**config.mk**
```make
export PLATFORM = ihp-sg13g2
export DESIGN_NAME = pi_tally_scanner
export DESIGN_NICKNAME = d
export VERILOG_FILES = /design/src/rtl/pi_est_pkg.sv /design/src/rtl/pi_tally_scanner_div.sv /design/src/rtl/pi_tally_scanner.sv
export SDC_FILE = /design/constraint.sdc
export NUM_CORES = 1
export LEC_CHECK = 0
export BUFFER_PORTS_ARGS = -buffer_cell sg13g2_buf_2
export CAP_MARGIN = 0
export CELL_PAD_IN_SITES_DETAIL_PLACEMENT = 2
export CELL_PAD_IN_SITES_GLOBAL_PLACEMENT = 2
export CORE_AREA = 20 20 252 255
export DETAILED_ROUTE_END_ITERATION = 10
export DIE_AREA = 0 0 272 275
export GPL_TIMING_DRIVEN = 0
export PLACE_DENSITY = 0.84
export SYNTH_ARGS = -nofsm -noshare
export SYNTH_HDL_FRONTEND = slang
export SYNTH_SLANG_ARGS = --single-unit
```
**constraint.sdc**
```tcl
create_clock -name clk10 -period 5.3 [get_ports clk10]
set_input_delay 0.53 -clock clk10 [delete_from_list [all_inputs] [get_ports clk10]]
set_output_delay 0.53 -clock clk10 [all_outputs]
set_load 0.005 [all_outputs]
```
**src/rtl/pi_est_pkg.sv**
```systemverilog
// Shared constants and FSM encoding for the pi tally scanner.
// The default scan square and circle radius are 480 pixels.
package pi_est_pkg;

  localparam int SIDE    = 480;
  localparam int RADIUS  = 480;
  localparam int CNT_W   = 18;
  localparam int Q_W     = 16;
  localparam int COORD_W = 9;
  localparam int SUM_W   = 19;
  localparam int NUM_W   = CNT_W + Q_W - 1;

  localparam logic [SUM_W-1:0] RADIUS_SQ = 19'd230400;

  typedef enum logic [2:0] {
    ST_IDLE,
    ST_SCAN,
    ST_DRAIN,
    ST_DIV,
    ST_DONE
  } state_t;

endpackage

```
**src/rtl/pi_tally_scanner_div.sv**
```systemverilog
// Unsigned restoring divider: one quotient bit per cycle.
// The start cycle computes the first bit directly from num.
module seq_divider #(
  parameter int N_W = 33,
  parameter int D_W = 18,
  parameter int Q_W = 16
) (
  input  logic           clk10,
  input  logic           reset,
  input  logic           start,
  input  logic [N_W-1:0] num,
  input  logic [D_W-1:0] den,
  output logic           busy,
  output logic           done,
  output logic [Q_W-1:0] quot
);

  localparam int C_W = $clog2(Q_W + 1);

  logic [D_W-1:0] rem_r;
  logic [Q_W-1:0] num_sh_r;
  logic [C_W-1:0] cnt_r;
  logic [D_W-1:0] cur_rem_s;
  logic           cur_bit_s;
  logic [D_W:0]   trial_s;
  logic           q_bit_s;
  logic [D_W-1:0] rem_next_s;

  // One restoring step; the upper numerator bits seed the remainder because the quotient fits Q_W
  always_comb begin
    cur_rem_s  = rem_r;
    cur_bit_s  = num_sh_r[Q_W-1];
    q_bit_s    = 1'b0;
    rem_next_s = rem_r;
    if (start && !busy) begin
      cur_rem_s = D_W'(num[N_W-1:Q_W]);
      cur_bit_s = num[Q_W-1];
    end else begin
      cur_rem_s = rem_r;
      cur_bit_s = num_sh_r[Q_W-1];
    end
    trial_s = {cur_rem_s, cur_bit_s};
    if (trial_s >= {1'b0, den}) begin
      q_bit_s    = 1'b1;
      rem_next_s = D_W'(trial_s - {1'b0, den});
    end else begin
      q_bit_s    = 1'b0;
      rem_next_s = trial_s[D_W-1:0];
    end
  end

  // Iteration control, shift registers and completion pulse
  always_ff @(posedge clk10) begin
    if (reset) begin
      rem_r    <= '0;
      num_sh_r <= '0;
      cnt_r    <= '0;
      quot     <= '0;
      busy     <= 1'b0;
      done     <= 1'b0;
    end else begin
      done <= 1'b0;
      if (busy) begin
        rem_r    <= rem_next_s;
        num_sh_r <= {num_sh_r[Q_W-2:0], 1'b0};
        quot     <= {quot[Q_W-2:0], q_bit_s};
        cnt_r    <= cnt_r - C_W'(1);
        if (cnt_r == C_W'(1)) begin
          busy <= 1'b0;
          done <= 1'b1;
        end else begin
          busy <= 1'b1;
        end
      end else if (start) begin
        rem_r    <= rem_next_s;
        num_sh_r <= {num[Q_W-2:0], 1'b0};
        quot     <= {{(Q_W-1){1'b0}}, q_bit_s};
        cnt_r    <= C_W'(Q_W - 1);
        busy     <= 1'b1;
      end else begin
        busy <= 1'b0;
      end
    end
  end

endmodule

```
**src/rtl/pi_tally_scanner.sv**
```systemverilog
// Raster-scans the pixel memory, tallies set pixels in the square and the quarter
// circle, then divides to a Q3.13 pi estimate.
module pi_tally_scanner
  import pi_est_pkg::*;
#(
  parameter int SCAN_SIDE   = SIDE,
  parameter int SCAN_RADIUS = RADIUS,
  parameter int RD_LAT      = 1
) (
  input  logic               clk10,
  input  logic               reset,
  input  logic               start,
  output logic               rd_en,
  output logic [COORD_W-1:0] rd_x,
  output logic [COORD_W-1:0] rd_y,
  input  logic               rd_color,
  output logic               busy,
  output logic               done,
  output logic               valid,
  output logic [CNT_W-1:0]   total_cnt,
  output logic [CNT_W-1:0]   inside_cnt,
  output logic [Q_W-1:0]     pi_q
);

  localparam logic [COORD_W-1:0] LAST_COORD = COORD_W'(SCAN_SIDE - 1);
  localparam logic [SUM_W-1:0]   RAD_SQ     = SUM_W'(SCAN_RADIUS * SCAN_RADIUS);

  state_t             state_r;
  logic [1:0]         drain_cnt_r;
  logic               div_start_r;
  logic               div_busy_s;
  logic               div_done_s;
  logic [Q_W-1:0]     div_quot_s;
  logic [NUM_W-1:0]   div_num_s;
  logic [SUM_W-1:0]   x_ext_s;
  logic [SUM_W-1:0]   y_ext_s;
  logic [SUM_W-1:0]   radius_sum_s;
  logic               in_flag_s;
  logic [RD_LAT-1:0]  tag_r;
  logic [RD_LAT-1:0]  flag_r;
  logic               hit_s;
  logic               hit_inside_s;

  // Circle test on the address being issued, plus the return-side hit qualifiers
  always_comb begin
    x_ext_s      = {{(SUM_W-COORD_W){1'b0}}, rd_x};
    y_ext_s      = {{(SUM_W-COORD_W){1'b0}}, rd_y};
    radius_sum_s = x_ext_s * x_ext_s + y_ext_s * y_ext_s;
    in_flag_s    = (radius_sum_s < RAD_SQ);
    hit_s        = tag_r[RD_LAT-1] & rd_color;
    hit_inside_s = hit_s & flag_r[RD_LAT-1];
    div_num_s    = {inside_cnt, {(Q_W-1){1'b0}}};
  end

  // Delay the inside flag alongside the read tag so both meet the returning pixel
  always_ff @(posedge clk10) begin
    if (reset) begin
      tag_r  <= '0;
      flag_r <= '0;
    end else begin
      tag_r[0]  <= rd_en;
      flag_r[0] <= in_flag_s;
      for (int i = 1; i < RD_LAT; i++) begin
        tag_r[i]  <= tag_r[i-1];
        flag_r[i] <= flag_r[i-1];
      end
    end
  end

  seq_divider #(
    .N_W(NUM_W),
    .D_W(CNT_W),
    .Q_W(Q_W)
  ) u_div (
    .clk10 (clk10),
    .reset (reset),
    .start (div_start_r),
    .num   (div_num_s),
    .den   (total_cnt),
    .busy  (div_busy_s),
    .done  (div_done_s),
    .quot  (div_quot_s)
  );

  // Control FSM with address generation, accumulation and result registers
  always_ff @(posedge clk10) begin
    if (reset) begin
      state_r     <= ST_IDLE;
      drain_cnt_r <= 2'd0;
      div_start_r <= 1'b0;
      rd_en       <= 1'b0;
      rd_x        <= '0;
      rd_y        <= '0;
      busy        <= 1'b0;
      done        <= 1'b0;
      valid       <= 1'b0;
      total_cnt   <= '0;
      inside_cnt  <= '0;
      pi_q        <= '0;
    end else begin
      done        <= 1'b0;
      div_start_r <= 1'b0;
      case (state_r)
        ST_IDLE: begin
          if (start) begin
            state_r    <= ST_SCAN;
            busy       <= 1'b1;
            valid      <= 1'b0;
            total_cnt  <= '0;
            inside_cnt <= '0;
            pi_q       <= '0;
            rd_en      <= 1'b1;
            rd_x       <= '0;
            rd_y       <= '0;
          end
        end
        ST_SCAN: begin
          total_cnt  <= total_cnt + {{(CNT_W-1){1'b0}}, hit_s};
          inside_cnt <= inside_cnt + {{(CNT_W-1){1'b0}}, hit_inside_s};
          if (rd_x == LAST_COORD) begin
            rd_x <= '0;
            if (rd_y == LAST_COORD) begin
              rd_y        <= '0;
              rd_en       <= 1'b0;
              drain_cnt_r <= 2'(RD_LAT - 1);
              state_r     <= ST_DRAIN;
            end else begin
              rd_y <= rd_y + 9'd1;
            end
          end else begin
            rd_x <= rd_x + 9'd1;
          end
        end
        ST_DRAIN: begin
          total_cnt  <= total_cnt + {{(CNT_W-1){1'b0}}, hit_s};
          inside_cnt <= inside_cnt + {{(CNT_W-1){1'b0}}, hit_inside_s};
          if (drain_cnt_r == 2'd0) begin
            state_r     <= ST_DIV;
            div_start_r <= 1'b1;
          end else begin
            drain_cnt_r <= drain_cnt_r - 2'd1;
          end
        end
        ST_DIV: begin
          // An empty square has no meaningful ratio; report zero rather than the divider output
          if (div_done_s && !div_busy_s) begin
            state_r <= ST_DONE;
            done    <= 1'b1;
            valid   <= 1'b1;
            busy    <= 1'b0;
            pi_q    <= (total_cnt == '0) ? '0 : div_quot_s;
          end
        end
        ST_DONE: begin
          state_r <= ST_IDLE;
        end
        default: begin
          state_r <= ST_IDLE;
        end
      endcase
    end
  end

endmodule

```
==> impl_results.md, run 1 <==
- CTS tree: done
- Post-layout util: 48.7%
- Max-cap viol count: 0
- Area leader, netlist: dfrbpq_1
- Via density per instance: 6.21
- Layout cell share with drive strength beyond 1: 9.89%
- Yosys synthesis warning count: 1
- Port Buffers: 76
- WP data required: 5470 ps
- Setup_tns: 0 ps
- Die area: 0.0748 sq mm
- Cell family with most CP delay: buffers and inverters
- Routability congestion estimate: 0.501
- CP endpoint kind: register
- Unrepaired setup endpoints after global routing: false
- Rel. slew slack: 77.5%
- GR Util Metal2: 31.1%
- Top Usage Layer GRT: Metal2
- Filler cells: 3714
- WL Metal2: 37.9 mm
- Outcome: finished, violations left
- Failing checks: max-fanout violations
- FF+latch count, synth: 123
- Worst path max stage delay: 270 ps
- Setup crit start kind: register
- Antenna violations before repair: 0
- Synth top area cells: dfrbpq_1, xnor2_1, nor2_1
- First-pass DRT Iterations: 5
- Most used cell, CP: o21ai_1
- CP Max Fanout: 8
- Rows: 61
- CP max-delay cell: a221oi_1
- Fmax: 206 MHz
- WP depth: 33
- Post-Syn Instances: 1796
- Max Transition Viols Final: 0
- Final setup margin: 447 ps
- DRC: 0
- Count of final setup violators: 0
- Die span in y: 275 um
- TritonCTS Buffers: 49
- Max-fanout violation count: 1
- Metal4 Use GR: 0.250%
- Clock skew: 25.6 ps
- Post-DP HPWL: 50.6 mm
- Nets: 2135
- Sequential area share after synthesis: 27.1%
- CP bufs+invs: 12
- R2R depth: 33
- GRT overflow: 0
- R2R Setup Slk: 450 ps
- Hold EP: u_div.rem_r[11]
- Worst hold-check path type: register to register
- Metal3 Use GR: 15.2%
- Clk slew on worst S/H paths: 30 ps
- Distinct cells, synth: 37
- Via Count: 13300
- CP arrival: 5030 ps
- Pin count of the biggest net entering global routing: 17
- Final hold vios: 0
- Hold-critical path depth: 2
- DR iter-0 viols: 656
- P_leak: 1780 nW
- WL per Instance: 30.2 um
- Worst-skew pair later-pin latency: 380 ps
- Tapcells: 0
- Min Tclk post-route: 4850 ps
- Total power: 2.96 mW
- CP startpoint: rd_y[3]
- ANT nets after route: 0
- Buffer depth of the longest clock path: 3
- ANT cells: 0
- Global-route wire length before repair: 99.9 mm
- Reg-to-Reg End: flag_r
- Number of global-route vias before repair: 13900
- Cell Area, Synth: 0.0222 sq mm
- Synth-to-Final Area Change: 17.0%
- Pre-CTS WS: 270 ps
- Metal3 wire len: 24.5 mm
- Root Buffer: buf_8
- Cts hold-fix bufs: 0
- Routed Metal4 length: 2.09 mm
- Commonest non-fill, non-tap cell in the layout: nor2_1
- Clock sink count: 123
- Worst slew pin tran: 565 ps
- Top FF cell, synth: dfrbpq_1
- Period Utilization, post-route: 91.6%
- HP Start: u_div.rem_r[11]
- Critical path type: register to register
- Yosys top cell area share: 27.1%
- GRT Overall Usage: 11.2%
- I/O pin count: 78
- Final wirelength: 64.4 mm
- Mean Syn Cell Area: 12.4 sq um
- Initial Utilization: 41.6%
- Die Wd: 272 um
- Commonest non-fill, non-tap cells in the layout: nor2_1, buf_1, nand2_1, xnor2_1, o21ai_1
- VDD IR-drop max: 6.63 mV
- Total power density per cell area: 114 mW/mm^2
- CTS H-tree depth: 5
- Placeable core region: 0.0535 sq mm
- Reg2reg start: rd_y[3]
## per-stage QoR
step	cell area [sq um]	hold slack (ps)	std cells
final	26000	283	2134
after global routing	26000	247	2134
after CTS	26000	285	2131
after detailed placement	24400	278	2077
after global placement	23800	274	1994
after floorplan	23100	263	1918
## cell usage after synthesis, types with 4 or more instances
library cell	instances
xnor2_1	164
a21o_1	26
or4_1	6
a21oi_1	128
nand2b_1	32
nand2_1	195
o21ai_1	141
or2_1	19
buf_4	15
buf_8	9
and2_1	51
or3_1	9
nor3_1	51
a221oi_1	19
mux2_1	34
and3_1	18
nand3_1	67
inv_1	72
nand2_2	4
nor4_1	17
a22oi_1	68
nor2b_1	17
nand4_1	21
xor2_1	48
buf_2	38
dfrbpq_1	123
buf_1	136
nor4_2	4
nand3b_1	13
nor2_1	241
## worst register-to-register path: cells and delay by family, from the launching register on
kind                      cells  stage delay, ps
DFF                           1             190
and+or+nand+nor               9             990
xor gates and xnor gates      2             290
buffers and inverters        12            1830
muxes                         1             160
AOI/OAI and AO/OA             9            1210
## metal layers
layer / up-vias / share of wire (%)
Metal5: - / 0
Metal4: 0 / 3.2
Metal3: 305 / 38
Metal2: 6304 / 59
Metal1: 6644 / -
## state kept, by name, summed over array words and instances (netlist names), 2 cells and up
register / cells
total_cnt: 18
state_r: 3
u_div.quot: 16
rd_y: 9
inside_cnt: 18
rd_x: 9
drain_cnt_r: 2
u_div.rem_r: 18
pi_q: 16
u_div.cnt_r: 5
## worst max-delay path by stage
stage / slack, ps / end
after floorplan: 1830 / flag_r
after global placement: 690 / flag_r
after detailed placement: 270 / flag_r
after CTS: 130 / flag_r
after global routing: 20 / flag_r
final: 450 / flag_r
## power breakdown
group | internal (mW) | total [mW] | switching [mW]
logic | 0.114 | 0.358 | 0.243
registers | 1.30 | 1.32 | 0.0132
clock network | 0.897 | 1.29 | 0.387
## final cells by class
type / instances / area, sq um / area share, %
tie cells: 123 / 893 / 3.43
repair buffers: 162 / 1340 / 5.15
plain buffers: 198 / 1760 / 6.77
inverters: 72 / 392 / 1.51
flip-flops and latches: 123 / 6030 / 23.2
clock inverters: 5 / 27.2 / 0.105
clock buffers: 49 / 1500 / 5.78
multi-input cells: 1402 / 14100 / 54.1
## kinds of logic (layout without fill, tap and decap cells)
| logic type | after synthesis | count (layout) | share of synthesized area, % |
|---|---|---|---|
| AOI/OAI and AO/OA | 384 | 384 | 17.1 |
| other | 1 | 123 | 0.0326 |
| buffers and inverters | 270 | 486 | 9.68 |
| DFF | 123 | 123 | 27.1 |
| xor gates and xnor gates | 212 | 212 | 13.8 |
| muxes | 34 | 34 | 2.77 |
| and+or+nand+nor | 772 | 772 | 29.4 |
## repair_timing
action                                  in CTS  in global routing
setup buffers                                0                  3
endpoints found under the setup margin       0                  1
endpoints found under the hold margin        0                  0
gates resized for setup                      0                  7
(Power assumes the default switching activity.)
==> inputs of run 2 (changes only) <==
--- a/config.mk
+++ b/config.mk
@@ -9,11 +9,12 @@
 export CAP_MARGIN = 0
 export CELL_PAD_IN_SITES_DETAIL_PLACEMENT = 2
 export CELL_PAD_IN_SITES_GLOBAL_PLACEMENT = 2
-export CORE_AREA = 20 20 252 255
+export CORE_AREA = 20 20 249 252
+export CTS_BUF_LIST = sg13g2_buf_8
 export DETAILED_ROUTE_END_ITERATION = 10
-export DIE_AREA = 0 0 272 275
+export DIE_AREA = 0 0 269 272
 export GPL_TIMING_DRIVEN = 0
-export PLACE_DENSITY = 0.84
+export PLACE_DENSITY = 0.86
 export SYNTH_ARGS = -nofsm -noshare
 export SYNTH_HDL_FRONTEND = slang
 export SYNTH_SLANG_ARGS = --single-unit
==> constraint.sdc (replaced) <==
create_clock -name clk10 -period 5.3 [get_ports clk10]
set_input_delay 1.06 -clock clk10 [delete_from_list [all_inputs] [get_ports clk10]]
set_output_delay 1.06 -clock clk10 [all_outputs]
set_load 0.005 [all_outputs]
==> impl_results.md, run 2 (same netlist as run 1, synthesis figures left out) <==
- Outcome: finished, violations left
- GRT overflow: 0
- Pin count of the biggest net entering global routing: 17
- Max-cap viol count: 0
- GRT Overall Usage: 12.1%
- P_leak: 1690 nW
- Worst-skew pair later-pin latency: 310 ps
- Total power: 2.74 mW
- Initial Utilization: 42.9%
- Port Buffers: 76
- Count of final setup violators: 0
- Total power density per cell area: 107 mW/mm^2
- DR iter-0 viols: 876
- Layout cell share with drive strength beyond 1: 9.70%
- Final instance area: 0.0257 sq mm
- Top Registers: inside_cnt: 18 flops, total_cnt: 18 flops, u_div.rem_r: 18 flops
- Worst hold-check path type: register to register
- Cts hold-fix bufs: 0
- CP max-delay cell: a221oi_1
- Placed Area: 0.0244 sq mm
- Sequential Area: 0.00603 sq mm
- Worst slew pin tran: 625 ps
- ANT nets after route: 0
- Final hold vios: 0
- Failing checks: max-fanout violations
- Max Transition Viols Final: 0
- Die Wd: 269 um
- Rows: 60
- Tapcells: 0
- Period Utilization, post-route: 92.7%
- Multi-input logic area: 0.0141 sq mm
- Rel. slew slack: 75.1%
- Clock power frac: 38.4%
- Via Count: 13500
- Cell family with most CP delay: buffers and inverters
- Clk slew on worst S/H paths: 20 ps
- Routability congestion estimate: 0.505
- Placeable core region: 0.0518 sq mm
- CTS tree: done
- Post-DP HPWL: 51.4 mm
- Clock skew: 10.3 ps
- DRC: 0
- Filler cells: 3584
- First-pass DRT Iterations: 5
- Critical path type: register to register
- Synth-to-Final Area Change: 15.4%
- Antenna violations before repair: 0
- Net load switching power: 642 uW
- Min Tclk post-route: 4910 ps
- CP endpoint kind: register
- I/O pin count: 78
- ANT cells: 0
- Max-fanout violation count: 1
- CP arrival: 5040 ps
- VDD IR-drop max: 3.96 mV
- WL Metal2: 39.3 mm
- Final wirelength: 67.7 mm
- Die span in y: 272 um
- Buffer depth of the longest clock path: 3
- CTS H-tree depth: 5
- Die area: 0.0732 sq mm
- Commonest non-fill, non-tap cell in the layout: nor2_1
- Root Buffer: buf_8
- Flop pwr share: 48.1%
- DR top layer: Metal5
- Worst path max stage delay: 240 ps
- Metal3 wire len: 25.0 mm
- Comb pwr share: 13.5%
- Number of global-route vias before repair: 14000
- Clock sink count: 123
- Fmax: 204 MHz
- Internal: 2.10 mW
- WP data required: 5420 ps
- Nets: 2135
- Via density per instance: 6.34
- TritonCTS Buffers: 49
- Commonest non-fill, non-tap cells in the layout: nor2_1, buf_1, nand2_1, xnor2_1, o21ai_1
- CP bufs+invs: 12
- Routed Metal4 length: 3.34 mm
- CP Max Fanout: 8
- Sw frac: 23.4%
- Setup crit start kind: register
- Global-route wire length before repair: 104 mm
- WL per Instance: 31.7 um
==> run 2: power groups by stage <==
stage	logic [mW]	clock network [mW]	registers, mW
floorplan	0.213	0	1.32
global placement	0.303	0	1.33
detailed placement	0.344	0	1.33
CTS	0.358	1.06	1.32
global route	0.397	1.11	1.32
finish	0.369	1.05	1.32
==> run 2: layout make-up <==
| cell class | instances | share of cell area (%) |
|---|---|---|
| inverter | 72 | 1.53 |
| buffer | 198 | 6.87 |
| clock buffer | 49 | 4.50 |
| sequential | 123 | 23.5 |
| multi-input combinational | 1402 | 54.8 |
| timing repair buffer | 162 | 5.20 |
| clock inverter | 5 | 0.106 |
| tie | 123 | 3.48 |
==> run 2: final timing paths <==
path	end	slack, ps	cells past startpoint	from
worst max-delay path	flag_r	390	33	rd_y[3]
worst min-delay path	tag_r	290	1	rd_en
worst max register to register	flag_r	390	33	rd_y[3]
worst min register to register	tag_r	290	1	rd_en
==> run 2: per-layer routing <==
metal | vias up | track usage, %
Metal1 | 6639 | -
Metal2 | 6464 | 34.6
Metal3 | 415 | 15.6
Metal4 | 6 | 0.500
Metal5 | - | 0
==> run 2: through the flow <==
stage / instances / setup WS [ps] / utilization (%) / setup TNS, ps / hold WS [ps]
after floorplan: 1918 / 1830 / - / 0 / 263
after global routing: 2134 / -76.5 / 49.5 / -76.5 / 305
final: 2134 / 387 / 49.5 / 0 / 292
after global placement: 1994 / 694 / 46.0 / 0 / 274
after detailed placement: 2077 / 220 / 47.1 / 0 / 280
after CTS: 2131 / 128 / 49.4 / 0 / 288
==> run 2: timing repair <==
action	CTS	global route
gates resized for setup	0	3
endpoints found under the setup margin	0	1
setup buffers	0	3
==> run 2: worst register-to-register path, delay by kind of cell, from the launching register on <==
kind	cells	stage delay, ps
DFF	1	200
xor gates and xnor gates	2	290
and+or+nand+nor	9	1000
muxes	1	160
AOI/OAI and AO/OA	9	1170
buffers and inverters	12	1920
==> inputs of run 3 (changes only) <==
--- a/config.mk
+++ b/config.mk
@@ -9,12 +9,13 @@
 export CAP_MARGIN = 0
 export CELL_PAD_IN_SITES_DETAIL_PLACEMENT = 2
 export CELL_PAD_IN_SITES_GLOBAL_PLACEMENT = 2
-export CORE_AREA = 20 20 249 252
+export CORE_AREA = 30 30 259 262
 export CTS_BUF_LIST = sg13g2_buf_8
 export DETAILED_ROUTE_END_ITERATION = 10
-export DIE_AREA = 0 0 269 272
+export DIE_AREA = 0 0 289 292
 export GPL_TIMING_DRIVEN = 0
 export PLACE_DENSITY = 0.86
+export SETUP_SLACK_MARGIN = 0.2
 export SYNTH_ARGS = -nofsm -noshare
 export SYNTH_HDL_FRONTEND = slang
 export SYNTH_SLANG_ARGS = --single-unit
==> constraint.sdc (replaced) <==
create_clock -name clk10 -period 5.3 [get_ports clk10]
set_input_delay 1.06 -clock clk10 [delete_from_list [all_inputs] [get_ports clk10]]
set_output_delay 1.06 -clock clk10 [all_outputs]
set_load 0.05 [all_outputs]
==> impl_results.md, run 3 (same netlist as run 1, synthesis figures left out) <==
- Outcome: finished, violations left
- Failing checks: max-fanout violations
- Total power density per cell area: 107 mW/mm^2
- CP bufs+invs: 11
- Placed Area: 0.0244 sq mm
- CP arrival: 4820 ps
- Pre-CTS WS: 239 ps
- Max-cap viol count: 0
- Global-route wire length before repair: 103 mm
- Routed Metal4 length: 3.26 mm
- Max-fanout violation count: 1
- Worst-skew pair later-pin latency: 310 ps
- Rel. slew slack: 75.6%
- Fin cells: 2141
- ANT nets after route: 0
- Clock power frac: 37.8%
- Final hold vios: 0
- Die area: 0.0844 sq mm
- I/O pin count: 78
- Setup_tns: 0 ps
- Post-Place Cells: 2077
- Post-DP HPWL: 52.3 mm
- Count of final setup violators: 0
- VDD IR-drop max: 3.88 mV
- GRT overflow: 0
- WL per Instance: 31.8 um
- Period Utilization, post-route: 88.9%
- Rows: 61
- Sw frac: 23.5%
- CTS tree: done
- Clock sink count: 123
- First-pass DRT Iterations: 5
- Top Registers: inside_cnt: 18 flops, total_cnt: 18 flops, u_div.rem_r: 18 flops
- Routability congestion estimate: 0.502
- Final instance area: 0.0257 sq mm
- Placeable core region: 0.0527 sq mm
- Critical path type: register to register
- Filler cells: 3667
- Antenna violations before repair: 0
- Tapcells: 0
- Worst hold-check path type: register to register
- Sequential Area: 0.00603 sq mm
- CP Max Fanout: 8
- Net load switching power: 644 uW
- DRC: 0
- Worst path max stage delay: 280 ps
- Number of global-route vias before repair: 14000
- Commonest non-fill, non-tap cell in the layout: nor2_1
- CP endpoint kind: register
- Layout cell share with drive strength beyond 1: 10.6%
- Post-layout util: 48.9%
- Port Buffers: 76
- Max Transition Viols Final: 0
- Pin count of the biggest net entering global routing: 17
- Via density per instance: 6.33
- Clock skew: 13.6 ps
- Unrepaired setup endpoints after global routing: false
- Initial Utilization: 42.2%
- Internal: 2.10 mW
- Final wirelength: 68.0 mm
- Metal3 wire len: 24.7 mm
- Cell family with most CP delay: buffers and inverters
- Nets: 2142
- Total power: 2.74 mW
- Via Count: 13600
- Die Wd: 289 um
- Setup crit start kind: register
- GRT Overall Usage: 10.3%
- WL Metal2: 40.0 mm
- TritonCTS Buffers: 49
- Worst slew pin tran: 612 ps
- CP max-delay cell: a221oi_1
- Multi-input logic area: 0.0141 sq mm
- Final setup margin: 589 ps
- Min Hold Slack: 286 ps
- Clk slew on worst S/H paths: 30 ps
- P_leak: 1740 nW
- Commonest non-fill, non-tap cells in the layout: nor2_1, buf_1, nand2_1, xnor2_1, o21ai_1
- Fmax: 212 MHz
- WP data required: 5410 ps
- Comb pwr share: 14.2%
- Root Buffer: buf_8
- Die span in y: 292 um
- Min Tclk post-route: 4710 ps
- Buffer depth of the longest clock path: 3
- Synth-to-Final Area Change: 15.7%
- Flop pwr share: 48.1%
- ANT cells: 0
- CTS H-tree depth: 5
- DR iter-0 viols: 723
-- run 3: power groups by stage --
stage          sequential [mW]  combinational, mW  clock [mW]
2_1_floorplan             1.34              0.213           0
4_1_cts                   1.32              0.381        1.04
5_1_grt                   1.32              0.422        1.08
3_3_place_gp              1.33              0.325           0
6_report                  1.32              0.389        1.04
3_5_place_dp              1.33              0.370           0
-- run 3: metal layers --
layer	track usage, %	vias up	part of all wire [%]
Metal5	0	-	0.022
Metal3	13.4	379	36
Metal4	0.568	4	4.8
Metal2	29.1	6521	59
Metal1	-	6650	-
-- run 3: worst reg2reg max path, delay by kind of cell (launching register included) --
| kind | cells | stage delay [ps] |
|---|---|---|
| AO/OA/AOI/OAI | 9 | 1110 |
| XOR/XNOR | 4 | 730 |
| buffers and inverters | 11 | 1620 |
| flip-flops | 1 | 190 |
| AND/OR/NAND/NOR | 6 | 840 |
-- run 3: repair_timing --
action | 4_1_cts | 5_1_grt
pin swaps | 1 | 8
setup buffers | 1 | 9
setup endpoints to repair | 1 | 1
hold buffers | 0 | 0
cloned | 0 | 0
gates resized for setup | 0 | 21
-- run 3: worst paths after layout --
path                         from              end  slack [ps]  depth (start not counted)
setup / recovery          rd_x[3]           flag_r         590                         30
hold / removal    u_div.rem_r[11]  u_div.rem_r[11]         290                          2
setup reg to reg          rd_x[3]           flag_r         590                         30
hold reg to reg   u_div.rem_r[11]  u_div.rem_r[11]         290                          2
-- run 3: layout make-up --
cell class / instances / share of cell area (%)
buffer: 198 / 6.84
timing repair buffer: 169 / 5.43
sequential: 123 / 23.4
inverter: 72 / 1.53
tie: 123 / 3.47
multi-input combinational: 1402 / 54.7
clock buffer: 49 / 4.49
clock inverter: 5 / 0.106
